[src/rtl/round_robin_mux_4_to_1.sv]
// Four-channel round-robin multiplexer with a registered single-entry output
// buffer. Each output beat carries the 2-bit index of its source channel.

// Per-channel handshake: a lane is ready only when it holds the grant and the
// output buffer can take a beat this cycle.
module rr_mux_lane (
  input  logic grant,
  input  logic load_en,
  input  logic reset,
  input  logic valid,
  output logic ready,
  output logic xfer
);
  assign ready = grant && load_en && !reset;
  assign xfer  = valid && ready;
endmodule

module round_robin_mux_4_to_1 #(
  parameter int WIDTH = 1
) (
  input  logic             clk,
  input  logic             reset,
  input  logic [WIDTH-1:0] in_0,
  input  logic [WIDTH-1:0] in_1,
  input  logic [WIDTH-1:0] in_2,
  input  logic [WIDTH-1:0] in_3,
  input  logic             valid_0,
  input  logic             valid_1,
  input  logic             valid_2,
  input  logic             valid_3,
  output logic             ready_0,
  output logic             ready_1,
  output logic             ready_2,
  output logic             ready_3,
  output logic [WIDTH-1:0] out,
  output logic [1:0]       select_lines,
  output logic             out_valid,
  input  logic             out_ready
);
  localparam int NUM_LANES = 4;

  logic [NUM_LANES-1:0][WIDTH-1:0] in_vec;
  logic [NUM_LANES-1:0]            valid_vec;
  logic [NUM_LANES-1:0]            grant_vec;
  logic [NUM_LANES-1:0]            ready_vec;
  logic [NUM_LANES-1:0]            xfer_vec;
  logic [1:0]                      ptr;
  logic [1:0]                      grant_idx;
  logic [1:0]                      idx;
  logic                            grant_any;
  logic                            load_en;
  logic                            xfer;

  assign in_vec    = {in_3, in_2, in_1, in_0};
  assign valid_vec = {valid_3, valid_2, valid_1, valid_0};

  // Buffer takes a beat when empty or when drained in the same cycle.
  assign load_en = !out_valid || out_ready;

  // Rotating priority search starting at ptr; first valid channel wins.
  always_comb begin
    grant_any = 1'b0;
    grant_idx = 2'd0;
    idx       = 2'd0;
    for (int k = 0; k < NUM_LANES; k++) begin
      idx = ptr + 2'(k);
      if (!grant_any && valid_vec[idx]) begin
        grant_any = 1'b1;
        grant_idx = idx;
      end
    end
    grant_vec = grant_any ? (4'b0001 << grant_idx) : 4'b0000;
  end

  for (genvar g = 0; g < NUM_LANES; g++) begin : g_lane
    rr_mux_lane u_lane (
      .grant   (grant_vec[g]),
      .load_en (load_en),
      .reset   (reset),
      .valid   (valid_vec[g]),
      .ready   (ready_vec[g]),
      .xfer    (xfer_vec[g])
    );
  end

  assign {ready_3, ready_2, ready_1, ready_0} = ready_vec;
  assign xfer = |xfer_vec;

  // Output buffer and pointer: load on transfer, empty on drain without
  // refill; the pointer advances only past a channel that actually moved.
  always_ff @(posedge clk) begin
    if (reset) begin
      out          <= '0;
      select_lines <= 2'b00;
      out_valid    <= 1'b0;
      ptr          <= 2'd0;
    end else if (xfer) begin
      out          <= in_vec[grant_idx];
      select_lines <= grant_idx;
      out_valid    <= 1'b1;
      ptr          <= grant_idx + 2'd1;
    end else if (out_ready) begin
      out_valid    <= 1'b0;
    end
  end
endmodule

[config.mk]
export PLATFORM = ihp-sg13g2
export DESIGN_NAME = round_robin_mux_4_to_1
export DESIGN_NICKNAME = d
export VERILOG_FILES = /design/src/rtl/round_robin_mux_4_to_1.sv
export SDC_FILE = /design/constraint.sdc
export NUM_CORES = 1
export LEC_CHECK = 0
export BUFFER_PORTS_ARGS = -buffer_cell sg13g2_buf_4
export CORE_AREA = 24 24 87 90
export CTS_CLUSTER_DIAMETER = 200
export CTS_CLUSTER_SIZE = 6
export DETAILED_ROUTE_END_ITERATION = 7
export DIE_AREA = 0 0 111 114
export SLEW_MARGIN = 20
export SYNTH_ARGS = -nofsm -noshare
export SYNTH_HDL_FRONTEND = slang
export SYNTH_HIERARCHICAL = 1
export SYNTH_SLANG_ARGS = --single-unit
[constraint.sdc]
create_clock -name clk -period 2.5 [get_ports clk]
set_clock_uncertainty 0.15 [all_clocks]
set_input_delay 0.375 -clock clk [delete_from_list [all_inputs] [get_ports clk]]
set_output_delay 0.375 -clock clk [all_outputs]
set_load 0.1 [all_outputs]
[ihp-sg13g2_excerpts/config.mk]
# From ihp-sg13g2/config.mk (excerpt)
# The design's config.mk overrides what is set with ?=.
export DONT_USE_CELLS += \
sg13g2_lgcp_1 \
sg13g2_sighold \
sg13g2_slgcp_1 \
sg13g2_dfrbp_2
export IO_PLACER_V ?= Metal2
export IO_PLACER_H ?= Metal3
export CORE_MARGIN ?= 17.5
export PLACE_DENSITY ?= 0.65
export MIN_ROUTING_LAYER    ?= Metal2
export MAX_ROUTING_LAYER    ?= Metal5
[ihp-sg13g2_excerpts/tech.lef]
# From ihp-sg13g2/lef/sg13g2_tech.lef (excerpt)
LAYER Metal1
  TYPE ROUTING ;
  DIRECTION HORIZONTAL ;
  PITCH 0.42 ;
  WIDTH 0.16 ;
END Metal1
LAYER Metal2
  TYPE ROUTING ;
  DIRECTION VERTICAL ;
  PITCH 0.48 ;
  WIDTH 0.20 ;
END Metal2
LAYER Metal3
  TYPE ROUTING ;
  DIRECTION HORIZONTAL ;
  PITCH 0.42 ;
  WIDTH 0.20 ;
END Metal3
LAYER Metal4
  TYPE ROUTING ;
  DIRECTION VERTICAL ;
  PITCH 0.48 ;
  WIDTH 0.20 ;
END Metal4
LAYER Metal5
  TYPE ROUTING ;
  DIRECTION HORIZONTAL ;
  PITCH 0.42 ;
  WIDTH 0.20 ;
END Metal5
# From ihp-sg13g2/lef/sg13g2_stdcell.lef (excerpt)
SITE CoreSite
  CLASS CORE ;
  SIZE 0.48 BY 3.78 ;
END CoreSite
[ihp-sg13g2_excerpts/setRC.tcl]
# From ihp-sg13g2/setRC.tcl (excerpt)
# kohm/um and pF/um, for estimates until the routed wires are extracted.
set_layer_rc -layer Metal2 -resistance 2.53519E-03 -capacitance 1.69121E-04
set_layer_rc -layer Metal3 -resistance 1.54329E-03 -capacitance 1.82832E-04
set_layer_rc -layer Metal4 -resistance 6.31424E-04 -capacitance 1.66454E-04
set_layer_rc -layer Metal5 -resistance 6.84051E-04 -capacitance 8.57431E-05
set_wire_rc -signal -resistance 2.07259E-03 -capacitance 1.73072E-04
set_wire_rc -clock -resistance 2.48603E-03 -capacitance 1.44812E-04
[ihp-sg13g2_excerpts/cells.lib]
/* Parts of the Liberty data used for synthesis and timing (excerpt, values as in the source).
   Cells: for some kinds of gate, the type with the most total area after synthesis of the first
   run. It also covers part of the worst setup path after layout of the first run. Some of that
   path's arcs have their delay table, in full. The other tables are samples, cut to their first
   index points. Everything else is left out. */
/* ihp-sg13g2/lib/sg13g2_stdcell_typ_1p20V_25C.lib */
library (sg13g2_stdcell_typ_1p20V_25C) {
  delay_model : table_lookup;
  capacitive_load_unit (1,pf);
  leakage_power_unit : "1pW";
  time_unit : "1ns";
  voltage_unit : "1V";
  nom_temperature : 25;
  nom_voltage : 1.2;
  operating_conditions (sg13g2_stdcell_typ_1p20V_25C) {
    process : 1;
    temperature : 25;
    voltage : 1.2;
  }
  power_lut_template (POWER_7x7ds1) {
    variable_1 : input_transition_time;
    variable_2 : total_output_net_capacitance;
  }
  lu_table_template (TIMING_DELAY_7x7ds1) {
    variable_1 : input_net_transition;
    variable_2 : total_output_net_capacitance;
  }
  power_lut_template (passive_POWER_7x1ds1) {
    variable_1 : input_transition_time;
  }
  cell (sg13g2_buf_4) {
    area : 14.5152;
    pin (X) {
      direction : "output";
      function : "A";
      timing () {
        related_pin : "A";
        timing_sense : positive_unate;
        timing_type : combinational;
        cell_rise (TIMING_DELAY_7x7ds1) {
          index_1 ("0.0186, 0.0966, 0.174, 0.3294, 0.6408, 1.263, 2.5074");
          index_2 ("0.001, 0.0936, 0.156, 0.2592, 0.432, 0.72, 1.2");
          values ( \
            "0.0708627, 0.146472, 0.190494, 0.262318, 0.382614, 0.582578, 0.915767", \
            "0.112562, 0.189354, 0.233147, 0.305124, 0.425221, 0.625319, 0.958699", \
            "0.142069, 0.221334, 0.264958, 0.336668, 0.456993, 0.657009, 0.989728", \
            "0.186016, 0.270647, 0.313167, 0.384914, 0.504516, 0.704125, 1.03711", \
            "0.250398, 0.343617, 0.387176, 0.458528, 0.576566, 0.774763, 1.10751", \
            "0.343592, 0.452729, 0.497676, 0.567669, 0.685707, 0.882699, 1.21466", \
            "0.476174, 0.609273, 0.659483, 0.731131, 0.84833, 1.04444, 1.3752" \
          );
        }
      }
    }
    pin (A) {
      direction : "input";
      capacitance : 0.00370215;
      rise_capacitance : 0.0038592;
      fall_capacitance : 0.00354511;
    }
  }
  cell (sg13g2_dfrbpq_1) {
    area : 48.9888;
    cell_leakage_power : 510.516;
    pin (Q) {
      direction : "output";
      function : "IQ";
    }
    pin (CLK) {
      direction : "input";
      capacitance : 0.00276968;
      rise_capacitance : 0.00296935;
      fall_capacitance : 0.00253673;
      internal_power () {
        rise_power (passive_POWER_7x1ds1) {
          index_1 ("0.0186, 0.0966, 0.174");
          values ( \
            "0.0110468, 0.0106605, 0.0106869" \
          );
        }
      }
    }
    pin (D) {
      direction : "input";
      capacitance : 0.00141962;
      rise_capacitance : 0.00140953;
      fall_capacitance : 0.00142972;
    }
    pin (RESET_B) {
      direction : "input";
      capacitance : 0.00508666;
      rise_capacitance : 0.00509659;
      fall_capacitance : 0.00507838;
    }
    ff (IQ,IQN) {
      clear : "RESET_B'";
      clocked_on : "CLK";
      next_state : "D";
    }
  }
  cell (sg13g2_inv_1) {
    area : 5.4432;
    cell_leakage_power : 63.0032;
    pin (Y) {
      direction : "output";
      function : "!(A)";
    }
    pin (A) {
      direction : "input";
      capacitance : 0.00286745;
      rise_capacitance : 0.0029192;
      fall_capacitance : 0.00281571;
    }
  }
  cell (sg13g2_o21ai_1) {
    area : 9.072;
    cell_leakage_power : 126.64;
    pin (Y) {
      direction : "output";
      function : "!((A1+A2)*B1)";
      timing () {
        related_pin : "A2";
        timing_sense : negative_unate;
        timing_type : combinational;
        cell_fall (TIMING_DELAY_7x7ds1) {
          index_1 ("0.0186, 0.0966, 0.174, 0.3294, 0.6408, 1.263, 2.5074");
          index_2 ("0.001, 0.0234, 0.039, 0.0648, 0.108, 0.18, 0.3");
          values ( \
            "0.0393224, 0.133673, 0.19786, 0.304057, 0.481726, 0.777599, 1.27088", \
            "0.0625656, 0.168741, 0.233757, 0.340186, 0.518086, 0.81456, 1.30742", \
            "0.0752713, 0.197652, 0.26575, 0.373535, 0.551716, 0.848064, 1.34173", \
            "0.0903018, 0.244209, 0.320506, 0.435625, 0.617644, 0.914489, 1.40805", \
            "0.105905, 0.314431, 0.408094, 0.540585, 0.739224, 1.04678, 1.54334", \
            "0.119384, 0.412472, 0.536391, 0.703169, 0.938571, 1.28172, 1.80436", \
            "0.127418, 0.532428, 0.707497, 0.935265, 1.23622, 1.65535, 2.25106" \
          );
        }
      }
      internal_power () {
        related_pin : "B1";
        rise_power (POWER_7x7ds1) {
          index_1 ("0.0186, 0.0966");
          index_2 ("0.001, 0.0234, 0.039");
          values ( \
            "0.00172614, 0.00224959, 0.00224182", \
            "0.00156982, 0.00200902, 0.00204874" \
          );
        }
      }
    }
    pin (A1) {
      direction : "input";
      capacitance : 0.00337155;
      rise_capacitance : 0.00346418;
      fall_capacitance : 0.00327892;
    }
    pin (A2) {
      direction : "input";
      capacitance : 0.0033406;
      rise_capacitance : 0.00352754;
      fall_capacitance : 0.00315366;
    }
    pin (B1) {
      direction : "input";
      capacitance : 0.00320963;
      rise_capacitance : 0.00329962;
      fall_capacitance : 0.00311964;
    }
  }
}
The excerpt's cells in the synthesized netlist of the first run
{"lib_cell": "dfrbpq_1", "n": 6, "area_um2": 293.9}
{"lib_cell": "o21ai_1", "n": 10, "area_um2": 90.7}
{"lib_cell": "inv_1", "n": 14, "area_um2": 76.2}
{"lib_cell": "other types (20)", "n": 44, "area_um2": 464.4}
{"lib_cell": "total", "n": 74, "area_um2": 925.3}

Cell delays on the worst setup path of the routed design of the first run
Loads are pin plus wire capacitance. Wire resistance can move a delay away from a plain table lookup.
{"block": "layout_path_start", "path_type": "input to output", "port_arrival_ns": 0.3750}
{"lib_cell": "buf_4", "pins": "A->X", "edges": "fall->fall", "input_wire_delay_ns": 0.0001, "input_transition_ns": 0.0001, "load_pF": 0.0156, "cell_delay_ns": 0.0637, "out_arrival_ns": 0.4387}
{"lib_cell": "inv_1", "pins": "A->Y", "edges": "fall->rise", "input_wire_delay_ns": 0.0001, "input_transition_ns": 0.0257, "load_pF": 0.0154, "cell_delay_ns": 0.0651, "out_arrival_ns": 0.5039}
{"lib_cell": "o21ai_1", "pins": "A2->Y", "edges": "rise->fall", "input_wire_delay_ns": 0.0001, "input_transition_ns": 0.0694, "load_pF": 0.0038, "cell_delay_ns": 0.0673, "out_arrival_ns": 0.5713}
{"lib_cell": "a221oi_1", "pins": "B1->Y", "edges": "fall->rise", "input_wire_delay_ns": 0.0000, "input_transition_ns": 0.0566, "load_pF": 0.0212, "cell_delay_ns": 0.2907, "out_arrival_ns": 0.8620}
{"lib_cell": "nor2b_1", "pins": "B_N->Y", "edges": "rise->rise", "input_wire_delay_ns": 0.0002, "input_transition_ns": 0.3192, "load_pF": 0.0081, "cell_delay_ns": 0.1974, "out_arrival_ns": 1.0596}
{"lib_cell": "nand2_2", "pins": "A->Y", "edges": "rise->fall", "input_wire_delay_ns": 0.0001, "input_transition_ns": 0.1075, "load_pF": 0.0099, "cell_delay_ns": 0.0744, "out_arrival_ns": 1.1342}
{"lib_cell": "nor2_1", "pins": "B->Y", "edges": "fall->rise", "input_wire_delay_ns": 0.0001, "input_transition_ns": 0.0544, "load_pF": 0.0053, "cell_delay_ns": 0.0724, "out_arrival_ns": 1.2067}
{"lib_cell": "buf_4", "pins": "A->X", "edges": "rise->rise", "input_wire_delay_ns": 0.0001, "input_transition_ns": 0.0715, "load_pF": 0.1032, "cell_delay_ns": 0.1813, "out_arrival_ns": 1.3880}
{"block": "layout_capture", "t_arrival_ns": 1.3897, "required_time_ns": 1.9750, "slack_ns": 0.5853}

==> flow_metrics.env, run 1 <==
export IMPL_peakVddDrop_v=0.00176
export IMPL_yosysWarnings=7
export IMPL_yosys_area_top_type="dfrbpq_1"
export IMPL_numCtsBuffers=3
export IMPL_die_h_um=114
export IMPL_synth_flop_cell="dfrbpq_1"
export IMPL_startpoint_type="input port"
export IMPL_htree_num_levels=1
export IMPL_ys_types=23
export IMPL_place_inst=97
export IMPL_grt_overflow=0
export IMPL_io_buffers=18
export IMPL_io_pins=19
export IMPL_post_route_drc_count=0
export IMPL_clk_pin_slew_worst_paths_ns=0.03
export IMPL_first_global_vias=572
export IMPL_cts_tree="done"
export IMPL_setup_viol=0
export IMPL_synth_mux_area_share_pct=3.92
export IMPL_die_area_mm2=0.0127
export IMPL_antenna_cells=0
export IMPL_cap_violations=0
export IMPL_synth_comb_area_leader="simple AND/OR/NAND/NOR gates"
export IMPL_path_common_cell="buf_4"
export IMPL_wl_per_cell_um=20.4
export IMPL_r2r_setup_slack_ns=0.62
export IMPL_num_rows=16
export IMPL_outcome="finished, final reports clean"
export IMPL_clock_sinks=6
export IMPL_cts_hold_buf=0
export IMPL_ys_seq_area_share_pct=31.8
export IMPL_drv_fanout=0
export IMPL_cellLeakagePower_uw=0.164
export IMPL_fin_cells=100
export IMPL_synth_compound_area_share_pct=21.0
export IMPL_drt_iter0_drc=21
export IMPL_clk_path_buf_depth=2
export IMPL_dieWidth_um=111
export IMPL_path_max_fanout=5
export IMPL_setup_tns_ns=0
export IMPL_dr_pass1_iters=4
export IMPL_cp_num_buf_inv=3
export IMPL_wirelength_um=2040
export IMPL_p_sw_share_pct=35.7
export IMPL_fin_area_mm2=0.00125
export IMPL_core_area_mm2=0.00380
export IMPL_min_period_ns=1.91
export IMPL_grt_util_all_layers_pct=2.56
export IMPL_hpwl_um=1730
export IMPL_nFillCells=272
export IMPL_fmax_mhz=522
export IMPL_synth_area_leaders="dfrbpq_1 (32%), o21ai_1 (9.8%), inv_1 (8.2%), nor3_2 (7.1%), nand2_2 (4.7%)"
export IMPL_antenna_left=0
export IMPL_hold_violations=0
export IMPL_ys_ff_latch=6
export IMPL_worstSkewPairLatency_ns=0.14
export IMPL_postSynthAreaPerCell_um2=12.5
export IMPL_postCtsSetupRepairBufs=0
export IMPL_seqPwrFrac_pct=45.5
export IMPL_switching_power_uw=123
export IMPL_synth_top_area_share_pct=31.8
export IMPL_power_density_mw_per_mm2=275
export IMPL_slew_violations=0
export IMPL_tightestPinTransition_ns=0.395
export IMPL_min_delay_start="select_lines[0]$_SDFFE_PP0P_"
export IMPL_slowest_stage="a221oi_1"
export IMPL_num_vias=540
export IMPL_r2r_cells=10
export IMPL_cpPeakStageDelay_ns=0.29
export IMPL_path_class="in -> out"
export IMPL_min_to="select_lines[0]$_SDFFE_PP0P_"
export IMPL_worstPathRequired_ns=1.98
export IMPL_synth_most_common_cell="inv_1"
export IMPL_synthToLayoutAreaGrowth_pct=34.9
export IMPL_gp_congestion=0.523
export IMPL_cp_arrival_ns=1.39
export IMPL_power_frac_comb_pct=42.0
export IMPL_multi_input_area_um2=532
export IMPL_r2r_end="select_lines[1]$_SDFFE_PP0P_"
export IMPL_synth_simple_area_share_pct=31.0
export IMPL_cp_top_family="compound AO/OA/AOI/OAI gates"
export IMPL_seq_area_um2=294
export IMPL_initial_utilization_pct=24.3
export IMPL_fin_crit_sh_pct=76.6
export IMPL_hold_depth=2
export IMPL_grt_pass1_wl_um=3480
export IMPL_synth_area_um2=925
export IMPL_cp_cell_sequence="buf_4 > inv_1 > o21ai_1 > a221oi_1 > nor2b_1 > nand2_2 > nor2_1 > buf_4"
export IMPL_maxSlewHeadroom_pct=84.3
export IMPL_syn_inst=74
export IMPL_min_path_type="reg -> reg"
export IMPL_r2r_start="ptr[1]$_SDFFE_PP0P_"
export IMPL_rsz0062_at_grt="no"
export IMPL_pwr_share_clk_pct=12.5
export IMPL_grt_max_degree=9
export IMPL_postPlaceCellArea_mm2=0.00122
export IMPL_synth_xor_area_share_pct=1.57
export IMPL_cp_end_kind="output port"
export IMPL_cts_resized=0
export IMPL_routed_via_density=5.40
export IMPL_n_tap_cell=0
export IMPL_synthTopCellsByCount="inv_1 (14), o21ai_1 (10), dfrbpq_1 (6), nor2_1 (6), nand2_1 (5)"
export IMPL_internal_power_uw=221
export IMPL_ctsRootBufferMaster="buf_2"
export IMPL_antenna_found_initial=0
export IMPL_drive_above_1_share_pct=30.0
export IMPL_nets=113
[cell usage in the layout (no fill, tap or decap), types with 3 or more instances in the layout]
master / netlist / final
nand2_1: 5 / 5
nor2_1: 6 / 6
nand2_2: 4 / 4
tiehi: 1 / 6
o21ai_1: 10 / 10
and2_1: 4 / 4
a21oi_1: 4 / 4
buf_4: 0 / 18
inv_1: 14 / 14
nor3_2: 4 / 4
buf_2: 1 / 3
dfrbpq_1: 6 / 6
[stage by stage]
step / setup WS (ns) / util [%] / hold WS (ns) / total power, uW
6_report: 0.585 / 32.8 / 0.160 / 343
5_1_grt: 0.430 / 32.8 / 0.216 / 366
4_1_cts: 0.584 / 32.8 / 0.168 / 346
3_5_place_dp: 0.515 / 32.1 / 0.157 / 302
3_3_place_gp: 0.547 / 32.1 / 0.155 / 301
2_1_floorplan: 0.398 / - / 0.197 / 262
[sequential cells by signal, summed over array words and instances (netlist names)]
register / count
select_lines: 2
out_valid: 1
ptr: 2
out: 1
[power by group through the flow]
stage | Clock [uW] | Sequential, uW | Combinational, uW
2_1_floorplan | 0 | 181 | 80.8
3_3_place_gp | 0 | 157 | 143
3_5_place_dp | 0 | 158 | 144
4_1_cts | 44.8 | 156 | 145
5_1_grt | 51.3 | 157 | 157
6_report | 43.0 | 156 | 144
[routing by layer]
layer	global-route usage (%)	up-vias	wire (um)
Metal1	-	295	-
Metal4	0	0	70
Metal2	6.13	228	993
Metal3	4.32	17	978
Metal5	0	-	0
[kinds of logic (layout without fill, tap and decap cells)]
kind of cell / count (synthesis) / after routing
AO/OA/AOI/OAI: 19 / 19
AND/OR/NAND/NOR: 29 / 29
multiplexers: 2 / 2
other: 1 / 6
flip-flops: 6 / 6
buffers and inverters: 16 / 37
XOR/XNOR: 1 / 1
[worst max-delay path by stage]
| stage | start | to | slack [ns] | cells past startpoint |
|---|---|---|---|---|
| 6_report | valid_2 | ready_3 | 0.59 | 8 |
| 5_1_grt | valid_2 | ready_3 | 0.43 | 8 |
| 4_1_cts | valid_2 | ready_3 | 0.58 | 8 |
| 2_1_floorplan | valid_0 | ready_1 | 0.40 | 6 |
| 3_3_place_gp | valid_0 | out$_SDFFE_PP0P_ | 0.55 | 10 |
| 3_5_place_dp | valid_0 | out$_SDFFE_PP0P_ | 0.51 | 10 |
[tightest hold or removal path, delay by kind of cell, from the launching register on]
| family | cells | cell delay [ns] |
|---|---|---|
| flops | 1 | 0.18 |
| compound gates | 1 | 0.05 |
| simple gates | 1 | 0.04 |
[area by class of cell]
| cell class | instances | area share (%) |
|---|---|---|
| Timing Repair Buffer | 20 | 22.1 |
| Clock buffer | 3 | 2.18 |
| Inverter | 14 | 6.10 |
| Tie cell | 6 | 3.49 |
| Multi-Input combinational cell | 51 | 42.6 |
| Sequential cell | 6 | 23.5 |
Note: power is estimated with default switching activity, not from simulation.
==> run 2, diff against run 1 <==
Clock period 2.5 ns to 1.5 ns, I/O delays scaled along.
==> run 2 against run 1 <==
  * The flow now finishes with violations (setup timing)
  * Worst hold slack better by 0.0044 ns
  * Design area is 22% higher
  * Global-route usage about the same
  * Sequential power increased by 67%
  * First-iteration DRC count grew 130%
  * Register-to-register slack worse by 0.66 ns
  * Non-clock buffer count increased by 25
  * Largest power group is now combinational logic
  * Highest routed layer unchanged
==> flow_metrics.env, run 2 (synthesis gave the netlist of run 1 again) <==
export IMPL_startpoint_type="flop"
export IMPL_clk_pin_slew_worst_paths_ns=0.04
export IMPL_path_max_fanout=6
export IMPL_rsz0062_at_grt="yes"
export IMPL_first_global_vias=586
export IMPL_cap_violations=0
export IMPL_drt_iter0_drc=48
export IMPL_num_vias=608
export IMPL_cp_arrival_ns=1.41
export IMPL_postPlaceCellArea_mm2=0.00137
export IMPL_antenna_cells=0
export IMPL_min_path_type="reg -> reg"
export IMPL_n_tap_cell=0
export IMPL_dieWidth_um=111
export IMPL_busiest_layer="Metal2"
export IMPL_place_inst=113
export IMPL_initial_utilization_pct=24.3
export IMPL_gp_congestion=0.491
export IMPL_metal3_usage_pct=3.75
export IMPL_cp_cell_sequence="a21o_1 > a21oi_2 > o21ai_1 > buf_2 > and2_1 > nand2_2 > nor3_2 > or4_1 > buf_1 > o21ai_1 > a21oi_1"
export IMPL_maxSlewHeadroom_pct=91.2
export IMPL_fin_crit_sh_pct=103
export IMPL_largestRegisters="ptr x2, select_lines x2"
export IMPL_seq_area_um2=299
export IMPL_io_buffers=18
export IMPL_metal4_usage_pct=0
export IMPL_cts_hold_buf=0
export IMPL_outcome="finished with violations"
export IMPL_fin_area_mm2=0.00152
export IMPL_wl_per_cell_um=18.0
export IMPL_peakVddDrop_v=0.00341
export IMPL_hpwl_um=1990
export IMPL_path_common_cell="o21ai_1"
export IMPL_p_total_uw=641
export IMPL_grt_util_all_layers_pct=2.51
export IMPL_antenna_found_initial=0
export IMPL_clk_path_buf_depth=2
export IMPL_fmax_mhz=648
export IMPL_tightestPinTransition_ns=0.221
export IMPL_core_area_mm2=0.00380
export IMPL_worstPathRequired_ns=1.37
export IMPL_hold_violations=0
export IMPL_num_rows=16
export IMPL_nets=138
export IMPL_clock_sinks=6
export IMPL_synthToLayoutAreaGrowth_pct=64.7
export IMPL_fin_ws_ns=-0.0436
export IMPL_cellLeakagePower_uw=0.151
export IMPL_power_density_mw_per_mm2=420
export IMPL_slew_violations=0
export IMPL_nFillCells=255
export IMPL_multi_input_area_um2=572
export IMPL_ctsRootBufferMaster="buf_2"
export IMPL_grt_pass1_wl_um=3470
export IMPL_routed_via_density=4.86
export IMPL_path_class="reg -> reg"
export IMPL_die_area_mm2=0.0127
export IMPL_numCtsBuffers=3
export IMPL_cp_num_buf_inv=2
export IMPL_cpPeakStageDelay_ns=0.22
export IMPL_htree_num_levels=1
export IMPL_antenna_left=0
export IMPL_place_ws_ns=-0.219
export IMPL_min_period_ns=1.54
export IMPL_cp_top_family="compound AO/OA/AOI/OAI gates"
export IMPL_cp_end_kind="flop"
export IMPL_cts_tree="done"
export IMPL_wirelength_um=2260
export IMPL_drive_above_1_share_pct=38.4
export IMPL_die_h_um=114
export IMPL_post_route_drc_count=0
export IMPL_drv_fanout=0
export IMPL_slowest_stage="dfrbpq_2"
export IMPL_grt_max_degree=9
export IMPL_violations="setup timing"
export IMPL_final_common_cell="buf_1"
export IMPL_setup_viol=7
export IMPL_grt_overflow=0
export IMPL_setup_tns_ns=-0.196
export IMPL_dr_pass1_iters=4
export IMPL_use_metal2_pct=6.71
export IMPL_layout_common_cells="buf_1 (20), inv_1 (14), buf_4 (14), o21ai_1 (10), buf_2 (10)"
export IMPL_fin_cells=125
export IMPL_io_pins=19
export IMPL_worstSkewPairLatency_ns=0.14
==> run 2: path summary, 6_finish.rpt <==
path	startpoint	cells past startpoint	slack (ns)	to
max	ptr[1]$_SDFFE_PP0P_	11	-0.04	ptr[0]$_SDFFE_PP0P_
min	select_lines[0]$_SDFFE_PP0P_	2	0.16	select_lines[0]$_SDFFE_PP0P_
max reg2reg	ptr[1]$_SDFFE_PP0P_	11	-0.04	ptr[0]$_SDFFE_PP0P_
min reg2reg	select_lines[0]$_SDFFE_PP0P_	2	0.16	select_lines[0]$_SDFFE_PP0P_
==> run 2: through the flow <==
step | util, % | hold WS (ns)
global route | 40.1 | 0.202
global placement | 36.1 | 0.139
finish | 40.1 | 0.165
CTS | 39.0 | 0.172
floorplan | - | 0.128
detailed placement | 36.1 | 0.155
==> run 2: final cells by class <==
| cell class | count | area share, % |
|---|---|---|
| Sequential cell | 6 | 19.6 |
| Inverter | 14 | 5.00 |
| Tie cell | 6 | 2.86 |
| Multi-Input combinational cell | 51 | 37.5 |
| Timing Repair Buffer | 45 | 33.2 |
| Clock buffer | 3 | 1.79 |
==> run 2: layer usage <==
| metal | wire, um | vias to the layer above |
|---|---|---|
| Metal1 | - | 345 |
| Metal2 | 1390 | 255 |
| Metal3 | 844 | 8 |
| Metal4 | 25 | 0 |
| Metal5 | 0 | - |
==> run 2: worst min-delay path, cell delays in order, from the launching register on <==
cell and delay [ns]:
dfrbpq_1 0.18, nand2_1 0.04, a21oi_1 0.06
==> run 2: power breakdown <==
| part | total, uW | switching, uW | internal, uW |
|---|---|---|---|
| logic | 306 | 178 | 128 |
| registers | 261 | 13.0 | 248 |
| clock network | 73.3 | 33.9 | 39.2 |
| total | 641 | 225 | 415 |
==> run 2: repair_timing <==
item,in CTS,in global routing
pin swaps,9,3
resized for setup,5,6
setup endpoints to repair,9,10
setup buffers,6,3
==> run 3, diff against run 2 <==
Settings changed: ABC_AREA from default to 1.
==> run 3 against run 2 <==
  * The flow still finishes with violations (setup timing)
  * Non-clock buffer count grew 12
  * Clock power grew 15%
  * Combinational power grew to 5.8 times the previous value
  * First-iteration DRC count grew 75%
  * Design area grew 32%
  * Total power grew to 3.4 times the previous value
  * Via count grew 37%
  * Critical path type is now reg -> out
  * Highest routed layer unchanged
==> flow_metrics.env, run 3 <==
export IMPL_outcome="finished with violations"
export IMPL_violations="setup timing"
export IMPL_cts_tree="done"
export IMPL_startpoint_type="flop"
export IMPL_wirelength_um=3130
export IMPL_min_path_type="reg -> reg"
export IMPL_power_density_mw_per_mm2=1080
export IMPL_clk_pin_slew_worst_paths_ns=0.04
export IMPL_grt_max_degree=9
export IMPL_p_total_uw=2180
export IMPL_cp_num_buf_inv=3
export IMPL_hold_depth=2
export IMPL_ys_seq_area_share_pct=23.9
export IMPL_wl_per_cell_um=17.8
export IMPL_drive_above_1_share_pct=47.7
export IMPL_r2r_cells=15
export IMPL_core_area_mm2=0.00380
export IMPL_cpPeakStageDelay_ns=0.23
export IMPL_ys_types=23
export IMPL_cellLeakagePower_uw=0.122
export IMPL_cp_cell_sequence="xnor2_1 > buf_1 > nand2_2 > nand2_2 > nand2_2 > nand3_1 > a221oi_1 > nand2_2 > buf_1 > nor2_2 > buf_8"
export IMPL_worstSkewPairLatency_ns=0.15
export IMPL_cp_end_kind="output port"
export IMPL_min_to="select_lines[1]$_SDFFE_PP0P_"
export IMPL_antenna_left=0
export IMPL_antenna_cells=0
export IMPL_grt_pass1_wl_um=4940
export IMPL_worstPathRequired_ns=1.12
export IMPL_ys_ff_latch=6
export IMPL_cap_violations=0
export IMPL_clk_path_buf_depth=2
export IMPL_initial_utilization_pct=32.3
export IMPL_fin_ws_ns=-0.341
export IMPL_clock_sinks=6
export IMPL_grt_util_all_layers_pct=3.39
export IMPL_tightestPinTransition_ns=0.189
export IMPL_nets=188
export IMPL_hpwl_um=2470
export IMPL_grt_overflow=0
export IMPL_first_global_vias=895
export IMPL_synth_top_area_share_pct=23.9
export IMPL_final_common_cell="buf_1"
export IMPL_cp_top_family="simple AND/OR/NAND/NOR gates"
export IMPL_setup_viol=10
export IMPL_fin_crit_sh_pct=123
export IMPL_path_common_cell="nand2_2"
export IMPL_startpoint="ptr[0]$_SDFFE_PP0P_"
export IMPL_fin_util_pct=53.0
export IMPL_htree_num_levels=1
export IMPL_hold_violations=0
export IMPL_num_vias=834
export IMPL_antenna_found_initial=0
export IMPL_routed_via_density=4.74
export IMPL_r2r_end="out$_SDFFE_PP0P_"
export IMPL_yosys_area_top_type="dfrbpq_1"
export IMPL_synth_most_common_cell="nand2_1"
export IMPL_maxSlewHeadroom_pct=92.4
export IMPL_largestRegisters="ptr x2, select_lines x2"
export IMPL_io_pins=19
export IMPL_die_h_um=114
export IMPL_gp_congestion=0.494
export IMPL_syn_inst=111
export IMPL_slew_violations=0
export IMPL_num_rows=16
export IMPL_io_buffers=18
export IMPL_cts_hold_buf=0
export IMPL_min_period_ns=1.84
export IMPL_min_delay_start="select_lines[1]$_SDFFE_PP0P_"
export IMPL_postSynthAreaPerCell_um2=11.1
export IMPL_cp_arrival_ns=1.47
export IMPL_r2r_start="ptr[0]$_SDFFE_PP0P_"
export IMPL_drt_iter0_drc=84
export IMPL_post_route_drc_count=0
export IMPL_ctsRootBufferMaster="buf_2"
export IMPL_synthTopCellsByCount="nand2_1 (30), nor2_1 (16), inv_1 (15), dfrbpq_1 (6), nand3_1 (6)"
export IMPL_synth_flop_cell="dfrbpq_1"
export IMPL_dr_pass1_iters=4
export IMPL_layout_common_cells="buf_1 (32), nand2_2 (22), nor2_2 (16), buf_4 (14), nand2_1 (13)"
export IMPL_synthToLayoutAreaGrowth_pct=63.9
export IMPL_n_tap_cell=0
export IMPL_drv_fanout=0
export IMPL_rsz0062_at_grt="yes"
export IMPL_path_max_fanout=5
export IMPL_path_class="reg -> out"
export IMPL_peakVddDrop_v=0.0111
export IMPL_dieWidth_um=111
export IMPL_fmax_mhz=543
export IMPL_synth_area_leaders="dfrbpq_1 (24%), nand2_1 (18%), nor2_1 (9.4%), inv_1 (6.6%), nor3_2 (5.3%)"
export IMPL_synth_area_mm2=0.00123
export IMPL_yosysWarnings=7
export IMPL_die_area_mm2=0.0127
export IMPL_r2r_setup_slack_ns=-0.33
export IMPL_slowest_stage="dfrbpq_2"
export IMPL_numCtsBuffers=3
[run 3: final cells by class]
class / count / area (um2)
clock buffers: 4 / 34.5
fillers: 252 / 1790
inverters: 16 / 98.0
multi-input cells: 87 / 920
flip-flops and latches: 6 / 296
tie cells: 6 / 43.5
repair buffers: 57 / 624
[run 3: tightest hold or removal path: stages, from the launching register on]
cell and delay (ns):
dfrbpq_1 0.19, o21ai_1 0.09, a21oi_1 0.04
[run 3: cell families after synthesis]
group                     Yosys count  share of synthesized area (%)
other                               1                          0.590
DFF                                 6                           23.9
xor gates and xnor gates            2                           2.36
buffers and inverters              17                           10.9
and+or+nand+nor                    74                           53.2
AOI/OAI and AO/OA                  11                           9.00
[run 3: worst max-delay path by stage]
| stage | end | depth (start not counted) | slack [ns] |
|---|---|---|---|
| after detailed placement | out$_SDFFE_PP0P_ | 16 | -0.30 |
| after global routing | out$_SDFFE_PP0P_ | 15 | -0.44 |
| after global placement | out$_SDFFE_PP0P_ | 14 | -0.24 |
| after CTS | ready_0 | 11 | -0.29 |
| final | ready_0 | 11 | -0.34 |
| after floorplan | select_lines[1]$_SDFFE_PP0P_ | 14 | -0.15 |
[run 3: through the flow]
stage | cell area (um2) | TNS (ns) | hold WS (ns) | setup WS (ns) | std cells
2_1_floorplan | 1280 | -1.11 | 0.128 | -0.154 | 116
3_3_place_gp | 1760 | -2.01 | 0.175 | -0.240 | 166
3_5_place_dp | 1760 | -2.29 | 0.180 | -0.299 | 166
4_1_cts | 1940 | -2.59 | 0.193 | -0.293 | 172
5_1_grt | 2020 | -4.18 | 0.219 | -0.444 | 176
6_report | 2020 | -3.06 | 0.194 | -0.341 | 176
[run 3: report_power, final]
| group | internal, uW | switching [uW] |
|---|---|---|
| Combinational | 736 | 1030 |
| Clock | 46.7 | 37.5 |
| Sequential | 298 | 33.5 |
[run 3: layer usage]
layer / global-route usage, % / share of wire [%] / vias to the layer above / wire length, um
Metal5: 0 / 0 / - / 0
Metal3: 4.83 / 36 / 20 / 1140
Metal4: 0.0386 / 2.9 / 0 / 91
Metal1: - / - / 477 / -
Metal2: 9.33 / 61 / 337 / 1900
[run 3: repair_timing]
item                                   CTS  global route
setup buffers                            2             5
resized for setup                       26            15
pin swaps                               16            14
endpoints found under the hold margin    0             0
setup endpoints to repair               10            10
